Note: the PDK is modified. The flow below ran on ASAP7 with modified .lib files, in which the cells' delays, pin capacitances and power were randomly rescaled. The results are therefore not those of the original ASAP7. The other PDK files (.lef, .gds, wire RC) are unchanged.

<file path="config.mk">
export PLATFORM = asap7
export DESIGN_NAME = ww_mlp_regressor
export DESIGN_NICKNAME = d
export VERILOG_FILES = /design/src/rtl/ww_mlp_pkg.sv /design/src/rtl/ww_mlp_neuron.sv /design/src/rtl/ww_mlp_regressor.sv
export SDC_FILE = /design/constraint.sdc
export NUM_CORES = 1
export LEC_CHECK = 0
export BC_NLDM_LIB_FILES = /design/modified/asap7sc7p5t_AO_RVT_FF_nldm_211120.lib /design/modified/asap7sc7p5t_INVBUF_RVT_FF_nldm_220122.lib /design/modified/asap7sc7p5t_OA_RVT_FF_nldm_211120.lib /design/modified/asap7sc7p5t_SIMPLE_RVT_FF_nldm_211120.lib /design/modified/asap7sc7p5t_SEQ_RVT_FF_nldm_220123.lib
export BUFFER_PORTS_ARGS = -buffer_cell BUFx3_ASAP7_75t_R
export CORE_UTILIZATION = 40
export CORNER = BC
export DETAILED_ROUTE_END_ITERATION = 8
export PLACE_DENSITY_LB_ADDON = 0.3
export SYNTH_ARGS = -nofsm -noshare
export SYNTH_HDL_FRONTEND = slang
export SYNTH_HIERARCHICAL = 1
export SYNTH_MINIMUM_KEEP_SIZE = 0
export SYNTH_SLANG_ARGS = --single-unit
</file>
<file path="constraint.sdc">
# times in ps, capacitances in fF
create_clock -name clk -period 1260 [get_ports clk]
set_input_delay 378 -clock clk [delete_from_list [all_inputs] [get_ports clk]]
set_output_delay 378 -clock clk [all_outputs]
set_load 5 [all_outputs]
</file>
<file path="src/rtl/ww_mlp_pkg.sv">
// Fixed weights, biases and datapath widths for the white-wine quality MLP regressor.
// Every constant here is hard-wired; nothing is programmable at run time.
package ww_mlp_pkg;

    localparam int NUM_A    = 11;
    localparam int WIDTH_A  = 4;
    localparam int OUTWIDTH = 21;
    localparam int NUM_H    = 3;

    // Hidden activation width, hidden accumulator width, output accumulator width
    localparam int RW   = 15;
    localparam int ACCW = 18;
    localparam int YW   = 26;

    typedef logic signed [7:0] weight_t;

    localparam weight_t W1 [NUM_H][NUM_A] = '{
        '{8'sd3, -8'sd2, 8'sd1, 8'sd0, 8'sd4, -8'sd1, 8'sd2, 8'sd0, -8'sd3, 8'sd5, 8'sd1},
        '{-8'sd4, 8'sd1, 8'sd0, 8'sd2, -8'sd1, 8'sd3, 8'sd0, 8'sd1, 8'sd2, -8'sd2, 8'sd6},
        '{8'sd127, 8'sd127, 8'sd127, 8'sd127, 8'sd127, 8'sd127,
          8'sd127, 8'sd127, 8'sd127, 8'sd127, 8'sd127}
    };

    localparam weight_t B1 [NUM_H] = '{8'sd10, -8'sd20, 8'sd0};
    localparam weight_t W2 [NUM_H] = '{8'sd2, 8'sd3, 8'sd127};
    localparam weight_t BO         = 8'sd5;

    // Largest value representable on the unsigned score / hidden outputs
    localparam logic signed [YW-1:0]   SAT_MAX = 26'sd2097151;
    localparam logic signed [ACCW-1:0] R_MAX   = 18'sd32767;

endpackage

</file>
<file path="src/rtl/ww_mlp_neuron.sv">
// Purpose: combinational dot product of the feature vector with hidden row H, plus bias, optional ReLU.
// Latency: 0 cycles (pure combinational).
// Backpressure: none; output follows the input every cycle.
module ww_mlp_neuron
    import ww_mlp_pkg::*;
#(
    parameter int H    = 0,
    parameter bit RELU = 1'b1
) (
    input  logic [NUM_A*WIDTH_A-1:0] feat,
    output logic [RW-1:0]            r
);

    logic signed [ACCW-1:0] acc;

    always_comb begin
        acc = ACCW'(B1[H]);
        // Features are unsigned: zero-extend before treating them as signed operands
        for (int i = 0; i < NUM_A; i++) begin
            acc = acc + ACCW'(W1[H][i]) * $signed(ACCW'(feat[i*WIDTH_A +: WIDTH_A]));
        end
    end

    always_comb begin
        r = acc[RW-1:0];
        if (RELU && (acc < 0)) begin
            r = '0;
        end else if (acc > R_MAX) begin
            r = '1;
        end
    end

endmodule

</file>
<file path="src/rtl/ww_mlp_regressor.sv">
// Purpose: fixed-weight 11-3-1 MLP regressor (ReLU hidden layer, saturating linear output).
// Latency: 2 cycles, one vector per clock.
// Backpressure: none; in_valid may be asserted every cycle, bubbles propagate as out_valid=0.
module ww_mlp_regressor
    import ww_mlp_pkg::*;
(
    input  logic                     clk,
    input  logic                     rst_n,
    input  logic                     in_valid,
    input  logic [NUM_A*WIDTH_A-1:0] inp,
    output logic                     out_valid,
    output logic [OUTWIDTH-1:0]      out
);

    logic [RW-1:0]         h_comb [NUM_H];
    logic [RW-1:0]         h_q    [NUM_H];
    logic                  v1_q;
    logic signed [YW-1:0]  y;
    logic [OUTWIDTH-1:0]   y_sat;

    for (genvar h = 0; h < NUM_H; h++) begin : g_neuron
        ww_mlp_neuron #(
            .H    (h),
            .RELU (1'b1)
        ) u_neuron (
            .feat (inp),
            .r    (h_comb[h])
        );
    end

    // Stage 1: hidden activations; held across bubbles so no X enters the datapath
    always_ff @(posedge clk or negedge rst_n) begin
        if (!rst_n) begin
            v1_q <= 1'b0;
            for (int h = 0; h < NUM_H; h++) begin
                h_q[h] <= '0;
            end
        end else begin
            v1_q <= in_valid;
            if (in_valid) begin
                for (int h = 0; h < NUM_H; h++) begin
                    h_q[h] <= h_comb[h];
                end
            end
        end
    end

    always_comb begin
        y = YW'(BO);
        for (int h = 0; h < NUM_H; h++) begin
            y = y + YW'(W2[h]) * $signed(YW'(h_q[h]));
        end
    end

    always_comb begin
        y_sat = y[OUTWIDTH-1:0];
        if (y < 0) begin
            y_sat = '0;
        end else if (y > SAT_MAX) begin
            y_sat = '1;
        end
    end

    // Stage 2: saturated score; out keeps its last value while out_valid is low
    always_ff @(posedge clk or negedge rst_n) begin
        if (!rst_n) begin
            out_valid <= 1'b0;
            out       <= '0;
        end else begin
            out_valid <= v1_q;
            if (v1_q) begin
                out <= y_sat;
            end
        end
    end

endmodule

</file>
<file path="asap7_excerpts/config.mk">
# Excerpt of asap7/config.mk
# A value set with ?= is a default, which the design's own settings replace.
export DONT_USE_CELLS          = *x1p*_ASAP7* *xp*_ASAP7*
export DONT_USE_CELLS          += SDF* ICG*
export MIN_ROUTING_LAYER       ?= M2
export MIN_CLK_ROUTING_LAYER   ?= M4
export MAX_ROUTING_LAYER       ?= M7
</file>
<file path="asap7_excerpts/tech.lef">
# Excerpt of asap7/lef/asap7_tech_1x_201209.lef
LAYER M2
  TYPE ROUTING ;
  DIRECTION HORIZONTAL ;
  WIDTH 0.018 ;
  PITCH 0.045 0.036 ;
END M2
LAYER M3
  TYPE ROUTING ;
  DIRECTION VERTICAL ;
  PITCH 0.036 ;
  WIDTH 0.018 ;
END M3
LAYER M4
  TYPE ROUTING ;
  DIRECTION HORIZONTAL ;
  PITCH 0.048 ;
  WIDTH 0.024 ;
END M4
LAYER M5
  TYPE ROUTING ;
  DIRECTION VERTICAL ;
  PITCH 0.048 ;
  WIDTH 0.024 ;
END M5
LAYER M6
  TYPE ROUTING ;
  DIRECTION HORIZONTAL ;
  PITCH 0.064 ;
  WIDTH 0.032 ;
END M6
LAYER M7
  TYPE ROUTING ;
  DIRECTION VERTICAL ;
  PITCH 0.064 ;
  WIDTH 0.032 ;
  TYPE ROUTING ;
  DIRECTION VERTICAL ;
END M7
# Excerpt of asap7/lef/asap7sc7p5t_28_R_1x_220121a.lef
SITE asap7sc7p5t
  CLASS CORE ;
  SIZE 0.054 BY 0.270 ;
END asap7sc7p5t
</file>
<file path="asap7_excerpts/setRC.tcl">
# Excerpt of asap7/setRC.tcl
# kohm/um and fF/um, for estimates until the routed wires are extracted.
set_layer_rc -layer M2 -resistance 4.62311E-02 -capacitance 1.84542E-01
set_layer_rc -layer M3 -resistance 3.63251E-02 -capacitance 1.53955E-01
set_layer_rc -layer M4 -resistance 2.03083E-02 -capacitance 1.89434E-01
set_layer_rc -layer M5 -resistance 1.93005E-02 -capacitance 1.71593E-01
set_layer_rc -layer M6 -resistance 1.18619E-02 -capacitance 1.76146E-01
set_layer_rc -layer M7 -resistance 1.25311E-02 -capacitance 1.47030E-01
set_wire_rc -signal -resistance 3.23151E-02 -capacitance 1.73323E-01
set_wire_rc -clock -resistance 5.13971E-02 -capacitance 1.44549E-01
</file>
<file path="asap7_excerpts/modified/cells.lib">
/* Modified .lib (not the original ASAP7 values) */
/* An excerpt, not the whole library; the values are the modified ones that the flow read. It holds,
   for a selection of cell families, the type with the most total area after synthesis of run 1.
   Some cells of the worst setup path after synthesis of run 1 are included. Some of that path's
   arcs have their delay table, with only the index points near the path's slews and loads. Of an
   arc's conditions, only those that set its delay on the path are kept. Further tables are
   examples, with their first few index points only. Units and nominal conditions, the same in each
   file, are given once. Everything else is left out. */
/* /design/modified/asap7sc7p5t_AO_RVT_FF_nldm_211120.lib (modified) */
library (asap7sc7p5t_AO_RVT_FF_nldm_211120) {
  delay_model : table_lookup;
  capacitive_load_unit (1,ff);
  leakage_power_unit : "1pW";
  time_unit : "1ps";
  voltage_unit : "1V";
  nom_voltage : 0.77;
  lu_table_template (delay_template_7x7_x1) {
    variable_1 : input_net_transition;
    variable_2 : total_output_net_capacitance;
  }
  cell (AO21x1_ASAP7_75t_R) {
    area : 0.08748;
    leakage_power () {
      value : 116.461;
    }
    pin (Y) {
      direction : output;
      function : "(A1 * A2) + (B)";
      timing () {
        related_pin : "A1";
        timing_sense : positive_unate;
        timing_type : combinational;
        cell_fall (delay_template_7x7_x1) {
          index_1 ("40, 80, 160");
          index_2 ("0.72, 1.44, 2.88");
          values ( \
            "21.4642, 23.5793, 27.249", \
            "27.1333, 29.3853, 32.9968", \
            "35.4764, 37.8876, 41.7534" \
          );
        }
      }
    }
    pin (A1) {
      direction : input;
      capacitance : 0.558007;
    }
    pin (A2) {
      direction : input;
      capacitance : 0.570756;
    }
    pin (B) {
      direction : input;
      capacitance : 0.571017;
    }
  }
}
/* /design/modified/asap7sc7p5t_INVBUF_RVT_FF_nldm_220122.lib (modified) */
library (asap7sc7p5t_INVBUF_RVT_FF_nldm_211120) {
  lu_table_template (delay_template_7x7_x1) {
    variable_1 : input_net_transition;
    variable_2 : total_output_net_capacitance;
  }
  cell (BUFx2_ASAP7_75t_R) {
    area : 0.0729;
    leakage_power () {
      value : 102.635;
    }
    pin (Y) {
      direction : output;
      function : "A";
      timing () {
        related_pin : "A";
        timing_sense : positive_unate;
        timing_type : combinational;
        cell_rise (delay_template_7x7_x1) {
          index_1 ("5, 10");
          index_2 ("2.88, 5.76, 11.52");
          values ( \
            "8.33019, 10.5858, 14.8538", \
            "9.17505, 11.432, 15.6993" \
          );
        }
      }
    }
    pin (A) {
      direction : input;
      capacitance : 0.600124;
    }
  }
  cell (INVx1_ASAP7_75t_R) {
    area : 0.04374;
    leakage_power () {
      value : 55.7737;
    }
    pin (Y) {
      direction : output;
      function : "!A";
      timing () {
        related_pin : "A";
        timing_sense : negative_unate;
        timing_type : combinational;
        cell_fall (delay_template_7x7_x1) {
          index_1 ("5, 10, 20, 40, 80, 160");
          index_2 ("0.72, 1.44, 2.88, 5.76");
          values ( \
            "2.86307, 3.89106, 5.9349, 10.0035", \
            "3.60536, 4.84139, 6.93552, 10.9645", \
            "4.53925, 6.19772, 8.75893, 12.962", \
            "5.70412, 7.94019, 11.4035, 16.6224", \
            "7.07972, 10.0802, 14.6528, 21.7324", \
            "8.56672, 12.569, 18.7044, 27.9647" \
          );
        }
      }
    }
    pin (A) {
      direction : input;
      capacitance : 0.60167;
    }
  }
}
/* /design/modified/asap7sc7p5t_OA_RVT_FF_nldm_211120.lib (modified) */
library (asap7sc7p5t_OA_RVT_FF_nldm_211120) {
  lu_table_template (delay_template_7x7_x1) {
    variable_1 : input_net_transition;
    variable_2 : total_output_net_capacitance;
  }
  cell (OA21x2_ASAP7_75t_R) {
    area : 0.10206;
    leakage_power () {
      value : 235.602;
    }
    pin (Y) {
      direction : output;
      function : "(A1 * B) + (A2 * B)";
      timing () {
        related_pin : "B";
        timing_sense : positive_unate;
        timing_type : combinational;
        when : "(A1 * !A2)";
        cell_fall (delay_template_7x7_x1) {
          index_1 ("5, 10");
          index_2 ("1.44, 2.88");
          values ( \
            "11.7195, 13.7529", \
            "13.2739, 15.3083" \
          );
        }
      }
    }
    pin (A1) {
      direction : input;
      capacitance : 0.593623;
    }
    pin (A2) {
      direction : input;
      capacitance : 0.62255;
    }
    pin (B) {
      direction : input;
      capacitance : 0.610868;
    }
  }
}
/* /design/modified/asap7sc7p5t_SIMPLE_RVT_FF_nldm_211120.lib (modified) */
library (asap7sc7p5t_SIMPLE_RVT_FF_nldm_250407) {
  lu_table_template (delay_template_7x7) {
    variable_1 : input_net_transition;
    variable_2 : total_output_net_capacitance;
  }
  power_lut_template (power_template_7x7) {
    variable_1 : input_transition_time;
    variable_2 : total_output_net_capacitance;
  }
  cell (AND2x2_ASAP7_75t_R) {
    area : 0.08748;
    cell_leakage_power : 108.754;
    leakage_power () {
      value : 108.754;
    }
    pin (Y) {
      direction : output;
      function : "(A * B)";
    }
    pin (A) {
      direction : input;
      capacitance : 0.63339;
    }
    pin (B) {
      direction : input;
      capacitance : 0.646252;
    }
  }
  cell (AND4x1_ASAP7_75t_R) {
    area : 0.10206;
    pin (Y) {
      direction : output;
      function : "(A * B * C * D)";
      timing () {
        related_pin : "A";
        timing_sense : positive_unate;
        timing_type : combinational;
        cell_rise (delay_template_7x7) {
          index_1 ("5, 10, 20");
          index_2 ("0.72, 1.44, 2.88");
          values ( \
            "19.6053, 22.5772, 27.5659", \
            "20.7977, 23.7682, 28.7444", \
            "23.4666, 26.4236, 31.3848" \
          );
        }
      }
    }
    pin (A) {
      direction : input;
      capacitance : 0.736501;
    }
    pin (B) {
      direction : input;
      capacitance : 0.687522;
    }
    pin (C) {
      direction : input;
      capacitance : 0.685564;
    }
    pin (D) {
      direction : input;
      capacitance : 0.705663;
    }
  }
  cell (FAx1_ASAP7_75t_R) {
    area : 0.20412;
    cell_leakage_power : 168.699;
    leakage_power () {
      value : 168.699;
    }
    pin (CON) {
      direction : output;
      function : "(!A * !B) + (!A * !CI) + (!B * !CI)";
      internal_power () {
        related_pin : "CI";
        rise_power (power_template_7x7) {
          index_1 ("5, 10, 20");
          index_2 ("0.72, 1.44");
          values ( \
            "0.727297, 0.732306", \
            "0.716594, 0.724449", \
            "0.699753, 0.711209" \
          );
        }
      }
    }
    pin (SN) {
      direction : output;
      function : "(A * B * !CI) + (A * !B * CI) + (!A * B * CI) + (!A * !B * !CI)";
      timing () {
        related_pin : "CON";
        timing_sense : negative_unate;
        timing_type : combinational_fall;
        when : "(A * B * !CI)";
        cell_fall (delay_template_7x7) {
          index_1 ("40, 80");
          index_2 ("0.72, 1.44");
          values ( \
            "14.5199, 18.726", \
            "18.0791, 23.6602" \
          );
        }
      }
    }
    pin (A) {
      direction : input;
      capacitance : 1.71636;
    }
    pin (B) {
      direction : input;
      capacitance : 1.88326;
    }
    pin (CI) {
      direction : input;
      capacitance : 1.38708;
    }
  }
  cell (NAND2x1_ASAP7_75t_R) {
    area : 0.08748;
    cell_leakage_power : 133.632;
    leakage_power () {
      value : 133.632;
    }
    pin (Y) {
      direction : output;
      function : "(!A) + (!B)";
    }
    pin (A) {
      direction : input;
      capacitance : 0.830815;
    }
    pin (B) {
      direction : input;
      capacitance : 0.832023;
    }
  }
  cell (NAND3x1_ASAP7_75t_R) {
    area : 0.16038;
    pin (Y) {
      direction : output;
      function : "(!A) + (!B) + (!C)";
      timing () {
        related_pin : "A";
        timing_sense : negative_unate;
        timing_type : combinational;
        cell_fall (delay_template_7x7) {
          index_1 ("5, 10, 20, 40");
          index_2 ("1.44, 2.88");
          values ( \
            "5.2203, 7.43134", \
            "6.27854, 8.50432", \
            "7.66095, 10.4879", \
            "9.28127, 13.0186" \
          );
        }
      }
    }
    pin (A) {
      direction : input;
      capacitance : 1.09392;
    }
    pin (B) {
      direction : input;
      capacitance : 1.06411;
    }
    pin (C) {
      direction : input;
      capacitance : 1.02673;
    }
  }
  cell (NOR2x1_ASAP7_75t_R) {
    area : 0.08748;
    cell_leakage_power : 51.3776;
    leakage_power () {
      value : 51.3776;
    }
    pin (Y) {
      direction : output;
      function : "(!A * !B)";
      timing () {
        related_pin : "A";
        timing_sense : negative_unate;
        timing_type : combinational;
        cell_rise (delay_template_7x7) {
          index_1 ("5, 10, 20");
          index_2 ("0.72, 1.44");
          values ( \
            "5.62883, 7.19599", \
            "6.63989, 8.25707", \
            "7.94246, 9.87059" \
          );
        }
      }
    }
    pin (A) {
      direction : input;
      capacitance : 0.947813;
    }
    pin (B) {
      direction : input;
      capacitance : 0.960645;
    }
  }
  cell (OR3x1_ASAP7_75t_R) {
    area : 0.08748;
    cell_leakage_power : 75.719;
    leakage_power () {
      value : 75.719;
    }
    pin (Y) {
      direction : output;
      function : "(A) + (B) + (C)";
      timing () {
        related_pin : "A";
        timing_sense : positive_unate;
        timing_type : combinational;
        cell_rise (delay_template_7x7) {
          index_1 ("5, 10, 20");
          index_2 ("0.72, 1.44");
          values ( \
            "7.88857, 9.53222", \
            "8.99984, 10.6456", \
            "10.5177, 12.1872" \
          );
        }
      }
    }
    pin (A) {
      direction : input;
      capacitance : 0.542567;
    }
    pin (B) {
      direction : input;
      capacitance : 0.508945;
    }
    pin (C) {
      direction : input;
      capacitance : 0.536402;
    }
  }
  cell (TIELOx1_ASAP7_75t_R) {
    area : 0.04374;
    cell_leakage_power : 1.52608;
    leakage_power () {
      value : 1.52608;
    }
    pin (L) {
      direction : output;
      function : "0";
    }
  }
  cell (XNOR2x2_ASAP7_75t_R) {
    area : 0.16038;
    cell_leakage_power : 325.71;
    leakage_power () {
      value : 325.71;
    }
    pin (Y) {
      direction : output;
      function : "(A * B) + (!A * !B)";
      internal_power () {
        related_pin : "B";
        rise_power (power_template_7x7) {
          index_1 ("5, 10, 20");
          index_2 ("1.44, 2.88");
          values ( \
            "1.38376, 1.4056", \
            "1.37054, 1.39107", \
            "1.36253, 1.38347" \
          );
        }
      }
    }
    pin (A) {
      direction : input;
      capacitance : 1.08224;
    }
    pin (B) {
      direction : input;
      capacitance : 1.01434;
    }
  }
  cell (XOR2x2_ASAP7_75t_R) {
    area : 0.16038;
    pin (Y) {
      direction : output;
      function : "(A * !B) + (!A * B)";
      timing () {
        related_pin : "B";
        timing_sense : non_unate;
        timing_type : combinational;
        cell_rise (delay_template_7x7) {
          index_1 ("5, 10, 20, 40, 80");
          index_2 ("1.44, 2.88, 5.76");
          values ( \
            "20.668, 22.9458, 26.8438", \
            "22.0911, 24.3755, 28.2636", \
            "24.6665, 26.9489, 30.839", \
            "28.5196, 30.7917, 34.6768", \
            "34.1363, 36.4115, 40.304" \
          );
        }
      }
    }
    pin (A) {
      direction : input;
      capacitance : 0.995826;
    }
    pin (B) {
      direction : input;
      capacitance : 1.08174;
    }
  }
}
/* /design/modified/asap7sc7p5t_SEQ_RVT_FF_nldm_220123.lib (modified) */
library (asap7sc7p5t_SEQ_RVT_FF_nldm_220123) {
  lu_table_template (delay_template_7x7) {
    variable_1 : input_net_transition;
    variable_2 : total_output_net_capacitance;
  }
  power_lut_template (passive_power_template_7x1) {
    variable_1 : input_transition_time;
  }
  cell (DFFASRHQNx1_ASAP7_75t_R) {
    area : 0.37908;
    leakage_power () {
      value : 432.823;
    }
    pin (QN) {
      direction : output;
      function : "IQN";
      timing () {
        related_pin : "CLK";
        timing_sense : non_unate;
        timing_type : rising_edge;
        cell_rise (delay_template_7x7) {
          index_1 ("5, 10, 20");
          index_2 ("0.72, 1.44");
          values ( \
            "27.3385, 29.9521", \
            "28.4597, 31.0807", \
            "30.4634, 33.0848" \
          );
        }
      }
    }
    pin (CLK) {
      direction : input;
      capacitance : 0.412585;
      internal_power () {
        when : "(!D * !RESETN * !SETN * !QN)";
        rise_power (passive_power_template_7x1) {
          index_1 ("5, 10, 20");
          values ( \
            "0.48168, 0.47471, 0.46796" \
          );
        }
      }
    }
    pin (D) {
      direction : input;
      capacitance : 0.511212;
    }
    pin (RESETN) {
      direction : input;
      capacitance : 0.658385;
    }
    pin (SETN) {
      direction : input;
      capacitance : 0.954857;
    }
    ff (IQN,IQNN) {
      clear : "!SETN";
      clocked_on : "CLK";
      next_state : "!D";
      preset : "!RESETN";
    }
  }
}
</file>
(results with the modified .lib)
# Cells and area after synthesis of run 1, for the excerpt's cell types
[synth_cells_by_type]
columns = ["cell", "count", "area_um2"]
rows = [
  ["FAx1", 246, 50.214],
  ["DFFASRHQNx1", 68, 25.777],
  ["XNOR2x2", 123, 19.727],
  ["INVx1", 400, 17.496],
  ["XOR2x2", 59, 9.462],
  ["AO21x1", 106, 9.273],
  ["NOR2x1", 94, 8.223],
  ["AND2x2", 70, 6.124],
  ["OR3x1", 46, 4.024],
  ["NAND2x1", 45, 3.937],
  ["OA21x2", 36, 3.674],
  ["BUFx2", 47, 3.426],
  ["AND4x1", 10, 1.021],
  ["NAND3x1", 4, 0.642],
  ["TIELOx1", 2, 0.087],
  ["types not in the excerpt (31)", 228, 27.717],
  ["total", 1584, 190.823],
]

# Cell delays on the worst setup path before layout of run 1
# No wires, ideal clock.
[synth_launch]
path_kind = "input -> register"
port_arrival_ps = 378.0
[synth_arcs]
columns = ["cell", "pins", "edge_in_out", "input_transition_ps", "fanout", "output_load_fF", "arc_delay_ps"]
rows = [
  ["BUFx2", "A to Y", "rise to rise", 0.0, 6, 4.92, 9.1],
  ["INVx1", "A to Y", "rise to fall", 9.6, 3, 3.64, 7.9],
  ["FAx1", "B to CON", "fall to rise", 11.9, 3, 2.51, 27.7],
  ["INVx1", "A to Y", "rise to fall", 45.9, 1, 1.39, 8.1],
  ["FAx1", "CI to SN", "fall to fall", 10.2, 7, 4.44, 78.0],
  ["AO21x1", "A1 to Y", "fall to fall", 69.8, 1, 0.60, 25.3],
  ["OA21x2", "B to Y", "fall to fall", 7.8, 1, 1.71, 13.0],
  ["FAx1", "A to CON", "fall to rise", 9.6, 2, 2.76, 27.2],
  ["FAx1", "CON to SN", "rise to fall", 55.3, 1, 0.60, 15.1],
  ["INVx1", "A to Y", "fall to rise", 28.5, 2, 1.65, 8.5],
  ["NAND3x1", "A to Y", "rise to fall", 10.4, 3, 2.69, 8.3],
  ["MAJx2", "C to Y", "fall to fall", 13.1, 1, 0.50, 20.9],
  ["[... 2 more ...]", "n/a", "n/a", "n/a", "n/a", "n/a", "n/a"],
  ["FAx1", "B to CON", "rise to fall", 8.9, 2, 2.03, 19.7],
  ["FAx1", "CON to SN", "fall to rise", 30.6, 1, 0.60, 14.9],
  ["INVx1", "A to Y", "rise to fall", 24.6, 1, 1.71, 7.1],
  ["FAx1", "A to CON", "fall to rise", 8.7, 1, 1.88, 22.2],
  ["FAx1", "B to SN", "rise to rise", 38.6, 1, 1.88, 50.2],
  ["FAx1", "B to SN", "rise to fall", 47.7, 5, 4.88, 95.3],
  ["XOR2x2", "B to Y", "fall to rise", 77.0, 3, 2.95, 36.1],
  ["XOR2x2", "B to Y", "rise to rise", 13.0, 3, 2.55, 24.6],
  ["AND4x1", "A to Y", "rise to rise", 11.4, 2, 1.28, 23.5],
  ["AO21x1", "A2 to Y", "rise to rise", 14.4, 1, 1.08, 14.9],
  ["XOR2x2", "B to Y", "rise to rise", 9.4, 1, 0.57, 20.5],
  ["AO21x1", "A2 to Y", "rise to rise", 5.7, 1, 0.51, 11.2],
]
[synth_path_end]
t_arrival_ps = 1006.6
t_required_ps = 1249.2
setup_slack_ps = 242.6

(results with the modified .lib)
==> reports/qor.yml, run 1 <==
status:
  outcome: "complete, no violations"
synth:
  syn_area_per_cell_um2: 0.1205
  synth_top_area_share_pct: 26.31
  synth_common_cells: "INVx1 (400), FAx1 (246), XNOR2x2 (123), AO21x1 (106), NOR2x1 (94)"
  synth_flop_cell: "DFFASRHQNx1"
  synth_warnings: 35
  synth_area_leaders: "FAx1 (26%), DFFASRHQNx1 (14%), XNOR2x2 (10%)"
  yosys.area.top_type: "FAx1"
  ys_seq_area_share_pct: 13.51
  ys_types: 46
  synth_most_common_cell: "INVx1"
  synthCells: 1584
  synth.cell_area_um2: 190.8
  synth_seq_cells: 68
  async_flop_share_pct: 100.0
critical_path:
  worstSetupPathType: "input pin to flip-flop"
  max_stage_delay_ps: 115
  critPathCaptureType: "flip-flop"
  ff2ff_path_depth: 15
  cp_common_cell: "FAx1"
  cp-start-kind: "input pin"
  cp_num_buf_inv: 5
  crit_arrival_ps: 1125
  r2r-start: "h_q[13]$_DFFE_PN0P_"
  path_max_fanout: 13
  path_delay_family: "adder cells"
  cp.required_ps: 1271
  timing.rr.end: "out[5]$_DFFE_PN0P_"
  reg2reg_slack_ps: 669
  cp_slowest_cell: "FAx1"
  crit_start: "inp[3]"
hold_path:
  hold_start: "out[9]$_DFFE_PN0P_"
  min_path_type: "flip-flop to flip-flop"
  hold_depth: 1
  whs_endpoint: "out[9]$_DFFE_PN0P_"
global_routing:
  grt_use_total_pct: 7.591
  grt_max_degree: 92
  grt_pass1_vias: 11740
  grt_pass1_wl_um: 5743
  grt-ovfl-total: 0
final_layout:
  finalNetCount: 1986
  drive_gt1_share_pct: 27.92
  fin_util_pct: 43.26
  area_growth_pct: 6.556
  num_antenna_cells: 0
floorplanning:
  coreArea_um2: 470.1
  num_rows: 80
  die_h_um: 23.84
  num_io_pins: 69
  start_util_pct: 40.60
  dieArea_um2: 568.4
  die_w_um: 23.84
timing:
  slew_viol_final: 0
  rsz0062_at_grt: "false"
  fin_skew_ps: 1.803
  fin_crit_sh_pct: 88.43
  slew_headroom_pct: 43.13
  finalSetupViolCount: 0
  setup_tns_ps: 0
  worstMarginPinSlew_ps: 182.0
  hold_viol: 0
  clock.fmax_ghz: 0.8975
  fin_crit_ps: 1114
drt:
  drc: 0
  num_vias: 12100
  route.m3.wl_um: 1780
  drt_first_pass_iters: 4
  wl_um: 3391
  drt_iter0_markers: 321
  wire_per_inst_um: 1.825
  drt-m2-wl_um: 1280
  drtAntennaViolNets: 0
  route.m4.wl_um: 265
  viasPerCell: 6.510
clocking:
  htree_levels: 3
  cts_sinks: 68
  postCtsSetupBuffers: 0
  clockBufferDepth: 2
  cts_tree: "built"
  worstSkewPairLatency_ps: 23
  ctsHoldBuffers: 0
  cts_buffers: 9
  clockRootBuffer: "BUFx8"
  cts_resized: 0
  clkTransAtPathRegs_ps: 6
placed_design:
  dpl.hpwl_um: 2986
  portBuffers: 68
  routabilityCongestion: 0.5727
run:
  cap_viol_max_count: 0
worst reg2reg max path, delay by kind of cell, from the launching register on:
kind / cells / stage delay [ps]
flops: 1 / 50
fa+ha+maj: 5 / 307
buf+inv: 3 / 41
compound gates: 2 / 44
simple gates: 4 / 98
xor+xnor: 1 / 38
flip-flops by register name, indices dropped and copies added (netlist names):
signal	flops
h_q	45
out	21
out_valid	1
v1_q	1
metrics by stage:
stage	cell area (µm²)	hold slack (ps)	std cells	setup slack (ps)
6_report	203.3	28.48	1858	145.8
5_1_grt	203.3	29.24	1858	115.5
4_1_cts	203.3	28.71	1858	151.0
3_5_place_dp	201.2	28.60	1842	127.6
3_3_place_gp	201.2	28.35	1842	134.0
2_1_floorplan	194.3	27.51	1663	242.6
logic make-up (layout without fill, tap and decap cells):
logic type / Yosys count / count (layout) / synth area share [%]
AOI/OAI and AO/OA: 255 / 255 / 14.83
DFF: 68 / 68 / 13.51
other: 3 / 82 / 0.06877
xor gates and xnor gates: 185 / 185 / 15.57
and+or+nand+nor: 355 / 355 / 17.01
adders and majority gates: 269 / 269 / 27.90
buffers and inverters: 449 / 484 / 11.12
cell usage in the layout (no fill, tap or decap), drive strengths merged, types with 2 or more instances in the layout:
cell type | Yosys | layout
NOR3 | 4 | 4
AO211 | 2 | 2
OA22 | 5 | 5
OAI21 | 20 | 20
AND3 | 32 | 32
MAJ | 23 | 23
BUF | 49 | 77
AOI22 | 19 | 19
OA211 | 21 | 21
XOR2 | 59 | 59
AOI221 | 2 | 2
AO221 | 2 | 2
AO22 | 3 | 3
XNOR2 | 126 | 126
FA | 246 | 246
OR4 | 10 | 10
OA222 | 4 | 4
AOI211 | 6 | 6
AND4 | 11 | 11
INV | 400 | 407
NAND2 | 46 | 46
AOI21 | 18 | 18
NAND3 | 4 | 4
NOR2 | 94 | 94
OA31 | 2 | 2
AO32 | 3 | 3
OAI22 | 3 | 3
OR2 | 35 | 35
AO21 | 108 | 108
OA21 | 36 | 36
TIEHI | 1 | 68
TIELO | 2 | 14
OR3 | 47 | 47
DFFASRHQN | 68 | 68
AND2 | 70 | 70
layout make-up:
cell class,instances,area (µm²)
clock inverters,7,0.5832
inverters,400,17.50
well taps,160,4.666
flip-flops and latches,68,25.78
fillers,2392,266.7
tie cells,82,3.587
repair buffers,68,5.949
clock buffers,9,1.575
multi-input cells,1064,143.7
how the worst max path moves through the flow:
stage | depth (start not counted) | slack [ps] | to
floorplan | 24 | 243 | h_q[12]$_DFFE_PN0P_
global placement | 25 | 134 | h_q[12]$_DFFE_PN0P_
detailed placement | 25 | 128 | h_q[12]$_DFFE_PN0P_
CTS | 25 | 151 | h_q[12]$_DFFE_PN0P_
global route | 25 | 115 | h_q[12]$_DFFE_PN0P_
finish | 25 | 146 | h_q[12]$_DFFE_PN0P_
layer usage:
metal	GRT usage, %	vias up	share of wire (%)
M7	0	-	0
M5	1.414	0	1.9
M1	-	4450	-
M4	1.186	37	7.8
M3	16.13	506	52
M2	18.09	7103	38
M6	0	0	0
Power of run 1 is not shown: default switching activity piles up to over one toggle a cycle in this logic, so the estimate is an artifact.
==> run 2: changes to the inputs <==
CORE_UTILIZATION = 64   (was 40)
(results with the modified .lib)
==> run 2 against run 1 <==
  * First-iteration DRC count increased by 10%
  * Global-route usage increased by 3.5 points
  * Via count increased by 0.47%
  * Critical path type unchanged
  * Utilization increased by 26 points
  * Design area decreased by 0.81%
  * Sequential share of layout area increased by 0.10 points
  * Worst setup slack improved by 10 ps
  * Flip-flop and latch count unchanged
  * Clock skew increased by 0.35 ps
==> reports/qor.yml, run 2 (synthesis results as in run 1) <==
status:
  outcome: "complete, no violations"
global_routing:
  grt_max_degree: 92  # unchanged
  grt-ovfl-total: 0  # unchanged
  grt_use_total_pct: 11.07  # +3.5 points
  grt_pass1_vias: 11960  # +1.9%
  grt_pass1_wl_um: 5507  # -4.1%
timing:
  slew_viol_final: 0  # unchanged
  fin_crit_ps: 1104  # -10.28 ps
  fin_crit_sh_pct: 87.61  # -0.82 points
  rsz0062_at_grt: "false"
  finalSetupViolCount: 0  # unchanged
  worstMarginPinSlew_ps: 174.7  # -7.289 ps
  slew_headroom_pct: 45.41  # +2.3 points
  hold_viol: 0  # unchanged
  clock.fmax_ghz: 0.9059  # +0.93%
  setup_tns_ps: 0  # unchanged
  fin_skew_ps: 2.149  # +0.3458 ps
floorplanning:
  coreArea_um2: 293.0  # -38%
  start_util_pct: 65.12  # +25 points
  die_h_um: 19.27  # -19%
  dieArea_um2: 371.2  # -35%
  num_rows: 63  # -21%
  num_io_pins: 69  # unchanged
  die_w_um: 19.27  # -19%
drt:
  drt_iter0_markers: 354  # +10%
  drtAntennaViolNets: 0  # unchanged
  viasPerCell: 6.663  # +2.3%
  num_vias: 12150  # +0.47%
  drt_first_pass_iters: 4  # unchanged
  wl_um: 3140  # -7.4%
  drc: 0  # unchanged
  wire_per_inst_um: 1.721  # -5.7%
placed_design:
  routabilityCongestion: 0.6087  # +6.3%
  portBuffers: 68  # unchanged
  dpl.hpwl_um: 2799  # -6.3%
clocking:
  clockRootBuffer: "BUFx4"
  cts_buffers: 9  # unchanged
  htree_levels: 3  # unchanged
  cts_resized: 0  # unchanged
  postCtsSetupBuffers: 0  # unchanged
  worstSkewPairLatency_ps: 26  # +3 ps
  ctsHoldBuffers: 0  # unchanged
  clockBufferDepth: 2  # unchanged
  cts_sinks: 68  # unchanged
  cts_tree: "built"
  clkTransAtPathRegs_ps: 10  # +3 ps
critical_path:
  crit_arrival_ps: 1118  # -8 ps
  cp-start-kind: "input pin"
  path_max_fanout: 13  # unchanged
  max_stage_delay_ps: 114  # about the same
  critPathCaptureType: "flip-flop"
  cp.required_ps: 1274  # +3 ps
  cp_common_cell: "FAx1"
  reg2reg_slack_ps: 668  # -2 ps
  cp_slowest_cell: "FAx1"
  worstSetupPathType: "input pin to flip-flop"
final_layout:
  drive_gt1_share_pct: 27.92  # unchanged
  regMostFlops: "h_q"
  finalNetCount: 1986  # unchanged
  final_cell_mix: "INVx1 (400), FAx1 (246), XNOR2x2 (123)"
  top_regs: "h_q (45), out (21)"
  area_growth_pct: 5.692
  multi_input_area_um2: 143.7  # unchanged
  largest_reg_flops: 45  # unchanged
  seq_area_um2: 25.78  # unchanged
  final_common_cell: "INVx1"
  fill_cells: 1509  # -37%
  num_antenna_cells: 0  # unchanged
hold_path:
  min_path_type: "flip-flop to flip-flop"
run:
  cap_viol_max_count: 0  # unchanged
[run 2: cell count changes in the layout (fill, tap and decap cells not counted)]
cell / before / now
BUFx4: 0 / 9
BUFx5: 0 / 1
BUFx8: 9 / 0
INVx3: 1 / 2
INVx4: 4 / 3
INVx5: 1 / 0
[run 2: metal layers]
| layer | routed length (µm) | vias up | GRT usage (%) |
|---|---|---|---|
| M3 | 1788 | 629 | 25.35 |
| M1 | - | 4455 | - |
| M7 | 0 | - | 0 |
| M5 | 40 | 0 | 1.463 |
| M4 | 323 | 32 | 1.997 |
| M2 | 988 | 7037 | 24.66 |
| M6 | 0 | 0 | 0 |
[run 2: cell type report]
| type | count | area share (%) |
|---|---|---|
| clock inverters | 6 | 0.2313 |
| flip-flops and latches | 68 | 12.78 |
| multi-input cells | 1064 | 71.25 |
| inverters | 400 | 8.675 |
| tie cells | 82 | 1.778 |
| well taps | 126 | 1.822 |
| clock buffers | 10 | 0.5133 |
| repair buffers | 68 | 2.949 |
[run 2: critical path, delay by kind of cell]
family	cells	cell delay, ps
fa+ha+maj	8	467
compound gates	6	111
simple gates	4	55
xor+xnor	2	53
buf+inv	5	47
[run 2: metrics by stage]
step	utilization (%)	hold WS [ps]	worst slack (ps)	instances	cell area, µm²
2_1_floorplan	-	27.51	242.6	1663	194.3
3_3_place_gp	68.32	28.36	147.2	1808	200.2
3_5_place_dp	68.32	28.62	129.7	1808	200.2
4_1_cts	68.83	28.73	155.0	1824	201.7
5_1_grt	68.83	29.37	120.4	1824	201.7
6_report	68.83	28.54	156.1	1824	201.7
[run 2: final timing paths]
check | start | cells after the start | endpoint
setup / recovery | inp[3] | 25 | h_q[12]$_DFFE_PN0P_
hold / removal | out[6]$_DFFE_PN0P_ | 1 | out[6]$_DFFE_PN0P_
setup reg to reg | h_q[13]$_DFFE_PN0P_ | 15 | out[7]$_DFFE_PN0P_
hold reg to reg | out[6]$_DFFE_PN0P_ | 1 | out[6]$_DFFE_PN0P_
max in group asynchronous | rst_n | 1 | h_q[13]$_DFFE_PN0P_
min in group asynchronous | rst_n | 1 | out[4]$_DFFE_PN0P_
Power of run 2 is left out for the same reason.
==> run 3: changes to the inputs <==
CORE_UTILIZATION = 45   (was 64)
clock period = 1270 ps   (was 1260 ps; I/O delays follow)
(results with the modified .lib)
==> run 3 against run 2 <==
  * Cell count rose by 1.3%
  * Hold slack worse by 0.065 ps
  * Utilization decreased by 20 points
  * Count of clock-buffer cells in the layout stayed put
  * Clock skew shrank 0.11 ps
  * Via count is 0.27% higher
  * Non-clock buffer count is the same
  * Routed wire length grew 7.2%
  * Sequential share of layout area about the same
  * Flip-flop and latch count stayed put
  * Die area increased by 37%
  * Critical endpoint unchanged
==> reports/qor.yml, run 3 (synthesis results as in run 1) <==
status:
  outcome: "complete, no violations"
critical_path:
  cp-start-kind: "input pin"
  reg2reg_slack_ps: 679  # +11 ps
  cp_slowest_cell: "FAx1"
  cp.required_ps: 1285  # +11 ps
  crit_arrival_ps: 1132  # +14 ps
  cp_num_buf_inv: 5  # unchanged
  max_stage_delay_ps: 117  # +3 ps
  path_max_fanout: 13  # unchanged
  cp_common_cell: "FAx1"
  path_delay_family: "adder cells"
  critPathCaptureType: "flip-flop"
  worstSetupPathType: "input pin to flip-flop"
timing:
  finalSetupViolCount: 0  # unchanged
  setup_tns_ps: 0  # unchanged
  fin_skew_ps: 2.043  # -0.1061 ps
  slew_viol_final: 0  # unchanged
  rsz0062_at_grt: "false"
  fin_crit_sh_pct: 87.96
  slew_headroom_pct: 40.89  # -4.5 points
  clock.fmax_ghz: 0.8952
  worst_slack_ps: 152.9  # -3.214 ps
  hold_viol: 0  # unchanged
  fin_crit_ps: 1117
  worstMarginPinSlew_ps: 189.2  # +14.46 ps
placed_design:
  pre_cts_slack_ps: 132.7  # +2.947 ps
  dpl.hpwl_um: 2945  # +5.2%
  placed_cell_area_um2: 200.9  # +0.35%
  portBuffers: 68  # unchanged
  routabilityCongestion: 0.5828  # -4.3%
clocking:
  clockRootBuffer: "BUFx4"
  cts_buffers: 9  # unchanged
  clkTransAtPathRegs_ps: 8  # about the same
  cts_tree: "built"
  cts_resized: 0  # unchanged
  htree_levels: 3  # unchanged
  worstSkewPairLatency_ps: 26  # about the same
  ctsHoldBuffers: 0  # unchanged
  clockBufferDepth: 2  # unchanged
  postCtsSetupBuffers: 0  # unchanged
  cts_sinks: 68  # unchanged
floorplanning:
  die_w_um: 22.59  # +17%
  num_io_pins: 69  # unchanged
  die_h_um: 22.59  # +17%
  num_rows: 75  # +19%
  dieArea_um2: 510.4  # +37%
  start_util_pct: 45.92  # -19 points
  coreArea_um2: 415.5  # +42%
final_layout:
  finalNetCount: 1986  # unchanged
  top_regs: "h_q (45), out (21)"
  fill_cells: 2212  # +47%
  largest_reg_flops: 45  # unchanged
  area_growth_pct: 6.044
  final_cell_mix: "INVx1 (400), FAx1 (246), XNOR2x2 (123)"
  num_antenna_cells: 0  # unchanged
  fin_util_pct: 48.70  # -20 points
  final_cell_area_um2: 202.4  # +0.33%
  final_common_cell: "INVx1"
  drive_gt1_share_pct: 27.92  # unchanged
  regMostFlops: "h_q"
run:
  cap_viol_max_count: 0  # unchanged
drt:
  num_vias: 12190  # +0.27%
  drtAntennaViolNets: 0  # unchanged
  drc: 0  # unchanged
  wl_um: 3366  # +7.2%
  wire_per_inst_um: 1.821  # +5.8%
  drt_iter0_markers: 410  # +16%
  viasPerCell: 6.594  # -1.0%
  drt_first_pass_iters: 4  # unchanged
global_routing:
  grt_use_total_pct: 8.477  # -2.6 points
  grt-ovfl-total: 0  # unchanged
  grt_max_degree: 92  # unchanged
  grt_pass1_vias: 11750  # -1.8%
  grt_pass1_wl_um: 5731  # +4.1%
hold_path:
  min_path_type: "flip-flop to flip-flop"
[run 3: area by class of cell]
class / count / area [µm²] / share of cell area [%]
multi-input combinational: 1064 / 143.7 / 71.01
sequential: 68 / 25.78 / 12.74
inverter: 400 / 17.50 / 8.646
timing repair buffer: 68 / 5.949 / 2.940
tap: 150 / 4.374 / 2.162
tie: 82 / 3.587 / 1.772
clock buffer: 10 / 1.035 / 0.5116
clock inverter: 6 / 0.4374 / 0.2162
[run 3: worst paths after layout]
check                                            to                 from  cells past startpoint
max in group asynchronous       h_q[28]$_DFFE_PN0P_                rst_n                      1
worst max register to register   out[2]$_DFFE_PN0P_  h_q[13]$_DFFE_PN0P_                     15
worst max-delay path            h_q[12]$_DFFE_PN0P_               inp[3]                     25
worst min register to register   out[2]$_DFFE_PN0P_   out[2]$_DFFE_PN0P_                      1
min in group asynchronous        out[2]$_DFFE_PN0P_                rst_n                      1
worst min-delay path             out[2]$_DFFE_PN0P_   out[2]$_DFFE_PN0P_                      1
[run 3: metrics by stage]
step,hold WS [ps],cells
6_report,28.48,1848
5_1_grt,29.02,1848
4_1_cts,28.70,1848
3_5_place_dp,28.58,1832
3_3_place_gp,28.41,1832
2_1_floorplan,27.51,1663
[run 3: layer usage]
| layer | vias to the layer above | global-route usage, % | wire [µm] |
|---|---|---|---|
| M7 | - | 0 | 0 |
| M6 | 0 | 0 | 0 |
| M5 | 0 | 1.423 | 54 |
| M4 | 37 | 1.584 | 281 |
| M3 | 625 | 18.26 | 1814 |
| M2 | 7075 | 19.80 | 1217 |
| M1 | 4449 | - | - |
Power of run 3 is left out for the same reason.
